==> src/rtl/lfsr_prbs_check.sv <==
// Receive-side PRBS checker: self-synchronises to the Fibonacci LFSR sequence
// s[n] = s[n-(MSB+1)] ^ s[n-(TAP2+1)], then flywheels and counts bit errors.
module lfsr_prbs_check #(
    parameter int MSB      = 21,
    parameter int TAP2     = 19,
    parameter int LOCK_CNT = 64,
    parameter int WINDOW   = 1024,
    parameter int LOSS_THR = 32
) (
    input  logic        sclk,
    input  logic        rst_n,
    input  logic        din,
    input  logic        din_valid,
    input  logic        clr,
    output logic        locked,
    output logic        err_pulse,
    output logic        sync_loss,
    output logic [31:0] bit_cnt,
    output logic [31:0] err_cnt
);

    localparam int N  = MSB + 1;
    localparam int SW = $clog2(N + 1);
    localparam int RW = $clog2(LOCK_CNT + 1);
    localparam int WW = (WINDOW > 1) ? $clog2(WINDOW) : 1;
    localparam int EW = $clog2(LOSS_THR + 1);

    localparam logic [SW-1:0] SEED_LAST = SW'(N - 1);
    localparam logic [RW-1:0] RUN_LAST  = RW'(LOCK_CNT - 1);
    localparam logic [WW-1:0] WIN_LAST  = WW'(WINDOW - 1);
    localparam logic [EW-1:0] ERR_LAST  = EW'(LOSS_THR - 1);

    typedef enum logic [1:0] {SEED, VERIFY, LOCKED} state_t;

    state_t          state, state_nx;
    logic [MSB:0]    h, h_nx;
    logic [SW-1:0]   seed_cnt, seed_cnt_nx;
    logic [RW-1:0]   run_cnt, run_cnt_nx;
    logic [WW-1:0]   win_cnt, win_cnt_nx;
    logic [EW-1:0]   win_err, win_err_nx;
    logic            locked_nx, err_pulse_nx, sync_loss_nx;
    logic [31:0]     bit_cnt_nx, err_cnt_nx;
    logic [1:0]      rst_q;
    logic            run;
    logic            pred, miss;
    logic [MSB:0]    h_din;

    // Reset asserts immediately; release is re-timed to sclk by two flops.
    always_ff @(posedge sclk or negedge rst_n) begin
        if (!rst_n) rst_q <= 2'b00;
        else        rst_q <= {rst_q[0], 1'b1};
    end
    assign run = rst_q[1];

    assign pred  = h[MSB] ^ h[TAP2];
    assign miss  = din ^ pred;
    assign h_din = {h[MSB-1:0], din};

    always_comb begin
        state_nx     = state;
        h_nx         = h;
        seed_cnt_nx  = seed_cnt;
        run_cnt_nx   = run_cnt;
        win_cnt_nx   = win_cnt;
        win_err_nx   = win_err;
        locked_nx    = locked;
        err_pulse_nx = 1'b0;
        sync_loss_nx = 1'b0;
        bit_cnt_nx   = bit_cnt;
        err_cnt_nx   = err_cnt;
        if (din_valid) begin
            unique case (state)
                SEED: begin
                    h_nx = h_din;
                    if (seed_cnt == SEED_LAST) begin
                        seed_cnt_nx = '0;
                        if (h_din != '0) begin
                            state_nx   = VERIFY;
                            run_cnt_nx = '0;
                        end
                    end else begin
                        seed_cnt_nx = seed_cnt + SW'(1);
                    end
                end
                VERIFY: begin
                    if (!miss) begin
                        h_nx = h_din;
                        if (run_cnt == RUN_LAST) begin
                            state_nx   = LOCKED;
                            locked_nx  = 1'b1;
                            run_cnt_nx = '0;
                        end else begin
                            run_cnt_nx = run_cnt + RW'(1);
                        end
                    end else begin
                        state_nx    = SEED;
                        seed_cnt_nx = '0;
                        run_cnt_nx  = '0;
                    end
                end
                LOCKED: begin
                    // Flywheel: feed back our own prediction so a bad bit
                    // cannot corrupt later predictions.
                    h_nx         = {h[MSB-1:0], pred};
                    err_pulse_nx = miss;
                    if (!(&bit_cnt))          bit_cnt_nx = bit_cnt + 32'd1;
                    if (miss && !(&err_cnt))  err_cnt_nx = err_cnt + 32'd1;
                    if (miss && win_err == ERR_LAST) begin
                        state_nx     = SEED;
                        locked_nx    = 1'b0;
                        sync_loss_nx = 1'b1;
                        h_nx         = '0;
                        seed_cnt_nx  = '0;
                        run_cnt_nx   = '0;
                        win_cnt_nx   = '0;
                        win_err_nx   = '0;
                    end else if (win_cnt == WIN_LAST) begin
                        win_cnt_nx = '0;
                        win_err_nx = '0;
                    end else begin
                        win_cnt_nx = win_cnt + WW'(1);
                        if (miss) win_err_nx = win_err + EW'(1);
                    end
                end
                default: state_nx = SEED;
            endcase
        end
        if (clr) begin
            bit_cnt_nx = '0;
            err_cnt_nx = '0;
        end
    end

    always_ff @(posedge sclk or negedge rst_n) begin
        if (!rst_n) begin
            state     <= SEED;
            h         <= '0;
            seed_cnt  <= '0;
            run_cnt   <= '0;
            win_cnt   <= '0;
            win_err   <= '0;
            locked    <= 1'b0;
            err_pulse <= 1'b0;
            sync_loss <= 1'b0;
            bit_cnt   <= '0;
            err_cnt   <= '0;
        end else if (!run) begin
            state     <= SEED;
            h         <= '0;
            seed_cnt  <= '0;
            run_cnt   <= '0;
            win_cnt   <= '0;
            win_err   <= '0;
            locked    <= 1'b0;
            err_pulse <= 1'b0;
            sync_loss <= 1'b0;
            bit_cnt   <= '0;
            err_cnt   <= '0;
        end else begin
            state     <= state_nx;
            h         <= h_nx;
            seed_cnt  <= seed_cnt_nx;
            run_cnt   <= run_cnt_nx;
            win_cnt   <= win_cnt_nx;
            win_err   <= win_err_nx;
            locked    <= locked_nx;
            err_pulse <= err_pulse_nx;
            sync_loss <= sync_loss_nx;
            bit_cnt   <= bit_cnt_nx;
            err_cnt   <= err_cnt_nx;
        end
    end

endmodule

==> config.mk <==
export PLATFORM = asap7
export DESIGN_NAME = lfsr_prbs_check
export DESIGN_NICKNAME = d
export VERILOG_FILES = /design/src/rtl/lfsr_prbs_check.sv
export SDC_FILE = /design/constraint.sdc
export NUM_CORES = 1
export LEC_CHECK = 0
export BUFFER_PORTS_ARGS = -buffer_cell BUFx2_ASAP7_75t_R
export CAP_MARGIN = 20
export CORE_MARGIN = 2
export CORE_UTILIZATION = 60
export CORNER = BC
export DETAILED_ROUTE_END_ITERATION = 6
export HOLD_SLACK_MARGIN = 3.0
export PLACE_DENSITY = 0.87
export SETUP_SLACK_MARGIN = 2.0
export SKIP_LAST_GASP = 1
export SLEW_MARGIN = 20
export SYNTH_ARGS = -nofsm -noshare
export SYNTH_HDL_FRONTEND = slang
export SYNTH_SLANG_ARGS = --single-unit
==> constraint.sdc <==
# times in ps, capacitances in fF
create_clock -name sclk -period 440 [get_ports sclk]
set_input_delay 110 -clock sclk [delete_from_list [all_inputs] [get_ports sclk]]
set_output_delay 110 -clock sclk [all_outputs]
set_load 1 [all_outputs]
==> impl_metrics.py, run 1 <==
metrics = {
    "run_status": {
        "status": "finished clean",
    },
    "clocking": {
        "cts_htree_levels": 4,
        "postCtsHoldBufs": 0,
        "cts_resized": 0,
        "postCtsSetupBuffers": 0,
        "cts_tree": "built",
        "clock-sinks": 121,
        "clk_pin_slew_ps": 11,
        "cts_max_path_buffers": 2,
        "root_buffer": "BUFx4",
        "numCtsBuffers": 17,
        "clock_latency_ps": 62,
    },
    "synthesis": {
        "yosys-top-cells-count": "DFFASRHQNx1 (121), INVx1 (91), AO21x1 (65), OR3x1 (41), AND2x2 (32)",
        "synthArstFlopShare": 1.00,
        "ys_top_cells_by_area": "DFFASRHQNx1 (46%), AO21x1 (5.8%), INVx1 (4.0%)",
        "synth.avg_cell_area_sq_um": 0.143,
        "synth_top_area_frac": 0.465,
        "syn_area_sq_um": 98.7,
        "yosys_warnings": 1,
        "yosysSeqAreaShare": 0.465,
        "syn_inst": 690,
        "ys.flop_type": "DFFASRHQNx1",
        "synth_cell_types": 32,
        "synth_most_common_cell": "DFFASRHQNx1",
        "synth_seq_cells": 121,
        "yosysTopAreaCell": "DFFASRHQNx1",
    },
    "floorplan": {
        "num_rows": 46,
        "dieArea_sq_um": 283,
        "die_h_um": 16.8,
        "io_pins": 72,
        "die-width_um": 16.8,
        "initial_core_util": 0.623,
        "core_sq_um": 158,
    },
    "worst_hold_path": {
        "hold_path_startpoint": "rst_q[0]",
        "holdPathStages": 1,
        "hp-class": "reg2reg",
        "worstHoldEndpoint": "rst_q[1]",
    },
    "timing": {
        "period_share": 0.716,
        "drv_slew": 0,
        "max_freq_mhz": 3170,
        "min_period_ps": 315,
        "worst_pin_slew_ps": 156,
        "fin_tns_setup_ps": 0,
        "layout_setup_ws_ps": 125,
        "slew_headroom": 0.514,
        "setup_viol": 0,
        "hold_viol": 0,
        "finalClockSkew_ps": 3.93,
        "rsz0062_at_grt": "false",
    },
    "power_and_ir_drop": {
        "ir_drop_mv": 2.65,
        "p_per_area_nw_per_um2": 7350,
        "power.leakage_nw": 53.7,
    },
    "routing": {
        "dr.pass1.iters": 4,
        "m2_length_um": 656,
        "antenna_left": 0,
        "wl_per_cell_um": 2.00,
        "wl_m4_um": 210,
        "dr.max_layer_used": "M5",
        "wl_mm": 1.96,
        "drt_iter0_markers": 169,
        "wl_m3_mm": 1.06,
        "drc": 0,
        "viasPerCell": 7.44,
        "vias": 7295,
    },
    "global_route": {
        "grt_use_total": 0.0853,
        "grt_pass1_vias": 6569,
        "grt_max_degree": 60,
        "grt_pass1_wl_mm": 3.22,
        "gr-total-overflow": 0,
    },
    "final_layout": {
        "drive_above_1_share": 0.248,
        "final_nets": 881,
        "final_area_sq_um": 115,
        "num_antenna_cells": 0,
        "area_delta_synth_final_pct": 16.6,
    },
    "critical_path": {
        "worstPathRequired_ps": 485,
        "end_kind": "flip-flop",
        "arrival_ps": 360,
        "slowest_stage": "OAI21x1",
        "crit_chain": "OR4x2 > OR5x1 > OR2x2 > OAI21x1 > AO21x1 > AO32x1",
        "r2r_slack_ps": 125,
        "reg2reg_to": "bit_cnt[7]",
        "crit_path_start_kind": "flip-flop",
        "worstPathMaxFanout": 20,
        "path_class": "reg2reg",
        "slowest_delay_ps": 62,
        "r2r_start": "bit_cnt[8]",
        "reg2regPathDepth": 6,
    },
    "placed_design": {
        "hpwl_mm": 1.45,
        "dp_slack_ps": 124,
        "io_buffers": 71,
        "postPlaceCellArea_sq_um": 110,
        "gp_congestion": 0.590,
    },
    "run": {
        "cap_violations": 0,
    },
}
==> cell families (layout without fill, tap and decap cells) <==
family	Yosys count	after routing	share of synthesized area
buffers and inverters	122	199	0.0659
DFF	121	121	0.465
and+or+nand+nor	254	254	0.243
AOI/OAI and AO/OA	173	173	0.194
other	1	122	0.000443
xor gates and xnor gates	19	19	0.0309
==> worst max-delay path by stage <==
stage	start	slack, ps	cells after the start	end
floorplan	din_valid	144	8	win_cnt[7]
global placement	clr	128	6	bit_cnt[24]
detailed placement	din	124	8	h[13]
CTS	bit_cnt[8]	129	6	bit_cnt[7]
global route	bit_cnt[8]	116	6	bit_cnt[7]
finish	bit_cnt[8]	125	6	bit_cnt[7]
==> where the power goes <==
| group | total, W | switching, W | internal [W] | leakage, nW |
|---|---|---|---|---|
| combinational | 0.0000999 | 0.0000622 | 0.0000377 | 36.9 |
| clock | 0.000468 | 0.000168 | 0.000300 | 4.68 |
| sequential | 0.000277 | 0.0000216 | 0.000256 | 12.2 |
==> per-stage QoR <==
stage | total power, W | hold slack, ps | utilization | std cells
2_1_floorplan | 0.000365 | 30.8 | - | 811
4_1_cts | 0.000847 | 30.2 | 0.727 | 980
3_5_place_dp | 0.000381 | 31.9 | 0.694 | 949
6_report | 0.000845 | 29.7 | 0.727 | 980
3_3_place_gp | 0.000378 | 31.4 | 0.694 | 949
5_1_grt | 0.000868 | 31.4 | 0.727 | 980
==> state kept, by name, indices dropped and copies added, names as in the netlist <==
register and flops:
bit_cnt 32, err_cnt 32, h 22, win_cnt 10, run_cnt 7, win_err 6
seed_cnt 5, rst_q 2, state 2, err_pulse 1, locked 1, sync_loss 1
==> routing by layer <==
metal,track usage,vias up
M1,-,2668
M2,0.188,4021
M3,0.183,541
M4,0.0196,65
M5,0.0210,0
M6,0,0
M7,0,-
==> critical path, delay by kind of cell (launching register included) <==
kind	cells	cell delay, ps
compound gates	3	103
flops	1	60
simple gates	3	131
==> placed cells by master, fill, tap and decap left out, drive strengths merged <==
| cell | instances |
|---|---|
| TIEHI | 122 |
| DFFASRHQN | 121 |
| BUF | 103 |
| INV | 96 |
| AO21 | 65 |
| OR3 | 41 |
| AND2 | 32 |
| OAI21 | 30 |
| AND3 | 29 |
| OR4 | 28 |
| NOR2 | 27 |
| NAND2 | 26 |
| OR2 | 25 |
| OA21 | 24 |
| OAI22 | 22 |
| AND4 | 19 |
| XNOR2 | 17 |
| OR5 | 13 |
| AO32 | 9 |
| AOI21 | 8 |
| OA211 | 8 |
| AND5 | 7 |
| NOR3 | 5 |
| OA31 | 2 |
| AOI221 | 2 |
| NAND3 | 2 |
| AOI211 | 2 |
| XOR2 | 2 |
| AO31 | 1 |
==> cell type report <==
type / instances / area, sq um
tie: 122 / 5.34
multi-input combinational: 446 / 46.2
sequential: 121 / 45.9
fill: 789 / 43.3
clock buffer: 26 / 4.75
clock inverter: 5 / 0.394
inverter: 91 / 3.98
tap: 92 / 2.68
timing repair buffer: 77 / 5.76
Power figures use the tool's default switching activity.
==> run 2: changes to the inputs <==
==> constraint.sdc (replaced) <==
# times in ps, capacitances in fF
create_clock -name sclk -period 324 [get_ports sclk]
set_input_delay 81 -clock sclk [delete_from_list [all_inputs] [get_ports sclk]]
set_output_delay 81 -clock sclk [all_outputs]
set_load 1 [all_outputs]
==> run 2 against run 1 <==
Non-clock buffer count increased by 5; utilization increased by 0.35 points; clock-buffer cell count decreased by 3; final cell count increased by 0.61%; via count increased by 0.15%; sequential share of layout area decreased by 0.19 points; combinational power increased by 37%; global-route usage decreased by 0.083 points; maximum frequency increased by 8.4%; critical path type unchanged; critical endpoint is now bit_cnt[24]; largest power group unchanged.
==> impl_metrics.py, run 2 (same netlist as run 1, synthesis figures left out) <==
metrics = {
    "run_status": {
        "status": "finished clean",
    },
    "final_layout": {
        "final_nets": 886,
        "layout_commonest_cell": "TIEHIx1",
        "num_antenna_cells": 0,
        "drive_above_1_share": 0.253,
        "area_delta_synth_final_pct": 17.1,
        "n_fill_cell": 748,
        "multiInputGateArea_sq_um": 46.2,
        "seq_area_sq_um": 45.9,
        "reg.largest.list": "bit_cnt x32, err_cnt x32, h x22",
        "layout_common_cells": "TIEHIx1 (122), DFFASRHQNx1 (121), INVx1 (91), BUFx2 (71), AO21x1 (65)",
    },
    "clocking": {
        "cts_htree_levels": 4,
        "root_buffer": "BUFx4",
        "postCtsSetupBuffers": 0,
        "numCtsBuffers": 17,
        "postCtsHoldBufs": 0,
        "clock-sinks": 121,
        "cts_tree": "built",
        "clk_pin_slew_ps": 12,
        "clock_latency_ps": 64,
        "cts_max_path_buffers": 2,
        "cts_resized": 0,
    },
    "power_and_ir_drop": {
        "ir_drop_mv": 4.03,
        "p_total_w": 0.00116,
        "p_per_area_nw_per_um2": 10000,
        "power.leakage_nw": 54.5,
    },
    "global_route": {
        "grt_pass1_vias": 6554,
        "m4_usage": 0.0227,
        "m3_usage": 0.182,
        "gr-total-overflow": 0,
        "grt_max_degree": 61,
        "grt_pass1_wl_mm": 3.18,
        "use_m2": 0.185,
        "busiest_layer": "M2",
        "grt_use_total": 0.0844,
    },
    "critical_path": {
        "path_class": "reg2reg",
        "worstPathMaxFanout": 23,
        "end_kind": "flip-flop",
        "crit_path_start_kind": "flip-flop",
        "worstPathRequired_ps": 370,
        "arrival_ps": 336,
    },
    "floorplan": {
        "num_rows": 46,
        "die-width_um": 16.8,
        "core_sq_um": 158,
        "die_h_um": 16.8,
        "initial_core_util": 0.623,
        "io_pins": 72,
        "dieArea_sq_um": 283,
    },
    "routing": {
        "wl_m4_um": 210,
        "viasPerCell": 7.41,
        "wl_per_cell_um": 2.00,
        "wl_mm": 1.97,
        "m2_length_um": 660,
        "wl_m3_mm": 1.05,
        "dr.pass1.iters": 4,
        "drc": 0,
        "drt_iter0_markers": 234,
        "vias": 7306,
        "antenna_left": 0,
    },
    "timing": {
        "min_period_ps": 290,
        "max_freq_mhz": 3440,
        "worst_pin_slew_ps": 147,
        "drv_slew": 0,
        "fin_tns_setup_ps": 0,
        "period_share": 0.896,
        "slew_headroom": 0.540,
        "finalClockSkew_ps": 6.31,
        "setup_viol": 0,
        "hold_viol": 0,
        "rsz0062_at_grt": "false",
    },
    "placed_design": {
        "io_buffers": 71,
        "hpwl_mm": 1.46,
        "gp_congestion": 0.597,
    },
    "run": {
        "cap_violations": 0,
    },
    "worst_hold_path": {
        "hp-class": "in2async",
    },
}
run 2: metrics by stage:
stage	instances	setup slack [ps]	hold WS (ps)	instance area [sq um]	util
final	986	33.6	23.5	116	0.730
after global routing	986	28.3	21.2	116	0.730
after CTS	986	36.1	25.0	116	0.730
after detailed placement	954	38.3	31.8	110	0.697
after global placement	954	45.9	31.4	110	0.697
after floorplan	811	57.2	30.8	104	-
run 2: path summary, 6_finish.rpt:
path | depth (start not counted) | from | to | slack [ps]
hold / removal | 1 | rst_n | err_cnt[19] | 23
max in group asynchronous | 2 | rst_n | run_cnt[1] | 196
min in group sclk | 1 | rst_q[0] | rst_q[1] | 32
setup reg to reg | 6 | bit_cnt[18] | bit_cnt[24] | 34
setup / recovery | 6 | bit_cnt[18] | bit_cnt[24] | 34
hold reg to reg | 1 | rst_q[0] | rst_q[1] | 32
run 2: final cells by class:
class,count,area share
multi-input cells,446,0.400
flip-flops and latches,121,0.397
repair buffers,82,0.0536
tie cells,122,0.0462
clock buffers,23,0.0392
inverters,91,0.0344
well taps,92,0.0232
clock inverters,9,0.00631
run 2: worst max-delay path: stages, from the launching register on:
cell and delay (ps):
DFFASRHQNx1 58, OR4x1 38, OR3x1 36, OR5x1 45, OA21x2 44, OA211x2 42
AOI21x1 10
run 2: metal layers:
metal | share of wire | vias to the layer above
M7 | 0 | -
M6 | 0 | 0
M5 | 0.023 | 0
M4 | 0.11 | 65
M3 | 0.54 | 547
M2 | 0.34 | 4015
M1 | - | 2679
run 2: where the power goes:
| group | total, W | switching, W | leakage, nW | internal, W |
|---|---|---|---|---|
| Combinational | 0.000137 | 0.0000851 | 37.5 | 0.0000517 |
| Sequential | 0.000376 | 0.0000284 | 12.2 | 0.000347 |
| Clock | 0.000643 | 0.000241 | 4.79 | 0.000403 |
| Total | 0.00116 | 0.000354 | 54.5 | 0.000802 |
==> run 3: changes to the inputs <==
--- a/config.mk
+++ b/config.mk
@@ -8,11 +8,11 @@
 export BUFFER_PORTS_ARGS = -buffer_cell BUFx2_ASAP7_75t_R
 export CAP_MARGIN = 20
 export CORE_MARGIN = 2
-export CORE_UTILIZATION = 60
+export CORE_UTILIZATION = 36
 export CORNER = BC
 export DETAILED_ROUTE_END_ITERATION = 6
 export HOLD_SLACK_MARGIN = 3.0
-export PLACE_DENSITY = 0.87
+export PLACE_DENSITY = 0.6
 export SETUP_SLACK_MARGIN = 2.0
 export SKIP_LAST_GASP = 1
 export SLEW_MARGIN = 20
==> run 3 against run 2 <==
Hold slack gained 3.4 ps; via count down 1.0%; power is 2.5% higher; sequential cell count is the same; clock-buffer cell count shrank 1; critical endpoint is now bit_cnt[2]; largest cell class unchanged.
==> impl_metrics.py, run 3 (same netlist as run 1, synthesis figures left out) <==
metrics = {
    "run_status": {
        "status": "finished clean",
    },
    "timing": {
        "setup_viol": 0,
        "finalClockSkew_ps": 4.15,
        "worst_pin_slew_ps": 151,
        "max_freq_mhz": 3470,
        "rsz0062_at_grt": "false",
        "fin_tns_setup_ps": 0,
        "layout_setup_ws_ps": 35.8,
        "drv_slew": 0,
        "slew_headroom": 0.527,
        "period_share": 0.890,
        "min_period_ps": 288,
        "hold_viol": 0,
    },
    "global_route": {
        "grt_use_total": 0.0578,
        "use_m2": 0.138,
        "m3_usage": 0.113,
        "gr-total-overflow": 0,
        "grt_pass1_wl_mm": 3.26,
        "grt_pass1_vias": 6341,
        "m4_usage": 0.0161,
        "grt_max_degree": 60,
        "busiest_layer": "M2",
    },
    "clocking": {
        "numCtsBuffers": 17,
        "clk_pin_slew_ps": 13,
        "cts_tree": "built",
        "cts_resized": 0,
        "cts_max_path_buffers": 2,
        "postCtsSetupBuffers": 0,
        "cts_htree_levels": 4,
        "postCtsHoldBufs": 0,
        "clock_latency_ps": 63,
        "root_buffer": "BUFx4",
        "clock-sinks": 121,
    },
    "final_layout": {
        "reg.largest.list": "bit_cnt x32, err_cnt x32, h x22",
        "final_util": 0.437,
        "layout_common_cells": "TIEHIx1 (122), DFFASRHQNx1 (121), INVx1 (91), BUFx2 (70), AO21x1 (65)",
        "n_fill_cell": 1391,
        "instances_no_fill": 1015,
        "layout_commonest_cell": "TIEHIx1",
        "multiInputGateArea_sq_um": 46.2,
        "final_nets": 887,
        "seq_area_sq_um": 45.9,
        "area_delta_synth_final_pct": 18.3,
        "num_antenna_cells": 0,
        "drive_above_1_share": 0.254,
    },
    "power_and_ir_drop": {
        "power_switching_w": 0.000378,
        "intPower_w": 0.000807,
        "clockPowerShare": 0.567,
        "power.leakage_nw": 54.8,
        "seqPwrFrac": 0.317,
        "combPwrFrac": 0.116,
        "netSwitchingFraction": 0.319,
        "p_per_area_nw_per_um2": 10200,
        "p_total_w": 0.00118,
        "ir_drop_mv": 4.24,
    },
    "placed_design": {
        "gp_congestion": 0.552,
        "io_buffers": 71,
        "dp_slack_ps": 37.9,
        "hpwl_mm": 1.48,
        "post-place-cells": 983,
    },
    "routing": {
        "wl_mm": 2.05,
        "drc": 0,
        "vias": 7231,
        "dr.pass1.iters": 4,
        "wl_per_cell_um": 2.02,
        "antenna_left": 0,
        "viasPerCell": 7.12,
        "drt_iter0_markers": 173,
    },
    "floorplan": {
        "die_h_um": 20.6,
        "die-width_um": 20.6,
        "dieArea_sq_um": 422,
        "num_rows": 60,
        "io_pins": 72,
        "core_sq_um": 267,
        "initial_core_util": 0.370,
    },
    "critical_path": {
        "arrival_ps": 334,
        "crit_path_start_kind": "flip-flop",
        "path_class": "reg2reg",
        "worstPathMaxFanout": 11,
        "worstPathRequired_ps": 370,
        "end_kind": "flip-flop",
    },
    "worst_hold_path": {
        "hp-class": "in2async",
    },
    "run": {
        "cap_violations": 0,
    },
}
==> run 3: path summary, 6_finish.rpt <==
check / slack, ps / from / endpoint / depth (start not counted)
min reg2reg: 29 / rst_q[0] / rst_q[1] / 1
max: 36 / bit_cnt[18] / bit_cnt[2] / 7
max reg2reg: 36 / bit_cnt[18] / bit_cnt[2] / 7
min in group sclk: 29 / rst_q[0] / rst_q[1] / 1
min: 27 / rst_n / err_cnt[23] / 1
max in group asynchronous: 210 / rst_n / h[7] / 2
==> run 3: metal layers <==
metal / wire length (um) / vias to the layer above / part of all wire
M7: 0 / - / 0
M2: 855 / 4141 / 0.42
M5: 53 / 0 / 0.026
M1: - / 2681 / -
M4: 133 / 64 / 0.065
M6: 0 / 0 / 0
M3: 1010 / 345 / 0.49
==> run 3: per-stage QoR <==
| step | hold WS [ps] | cell area (sq um) |
|---|---|---|
| after detailed placement | 31.4 | 111 |
| after global routing | 27.0 | 117 |
| after global placement | 31.1 | 111 |
| final | 26.9 | 117 |
| after CTS | 29.3 | 117 |
| after floorplan | 30.8 | 104 |
==> run 3: power by group through the flow <==
stage / clock (W) / combinational [W] / sequential (W)
final: 0.000672 / 0.000137 / 0.000375
after global routing: 0.000702 / 0.000145 / 0.000377
after CTS: 0.000681 / 0.000138 / 0.000375
after detailed placement: 0 / 0.000138 / 0.000382
after global placement: 0 / 0.000137 / 0.000382
after floorplan: 0 / 0.000122 / 0.000373
==> run 3: final cells by class <==
type | count | share of cell area
Clock buffer | 22 | 0.0384
Inverter | 91 | 0.0341
Clock inverter | 10 | 0.00800
Tie cell | 122 | 0.0457
Multi-Input combinational cell | 446 | 0.396
Sequential cell | 121 | 0.393
Tap cell | 120 | 0.0300
Timing Repair Buffer | 83 | 0.0545
==> run 3: critical path, stage by stage, from the launching register on <==
cell	delay [ps]
DFFASRHQNx1	57
OR4x1	37
OR3x1	37
OR5x1	45
OAI21x1	37
BUFx6f	25
AO21x1	12
AO32x1	18
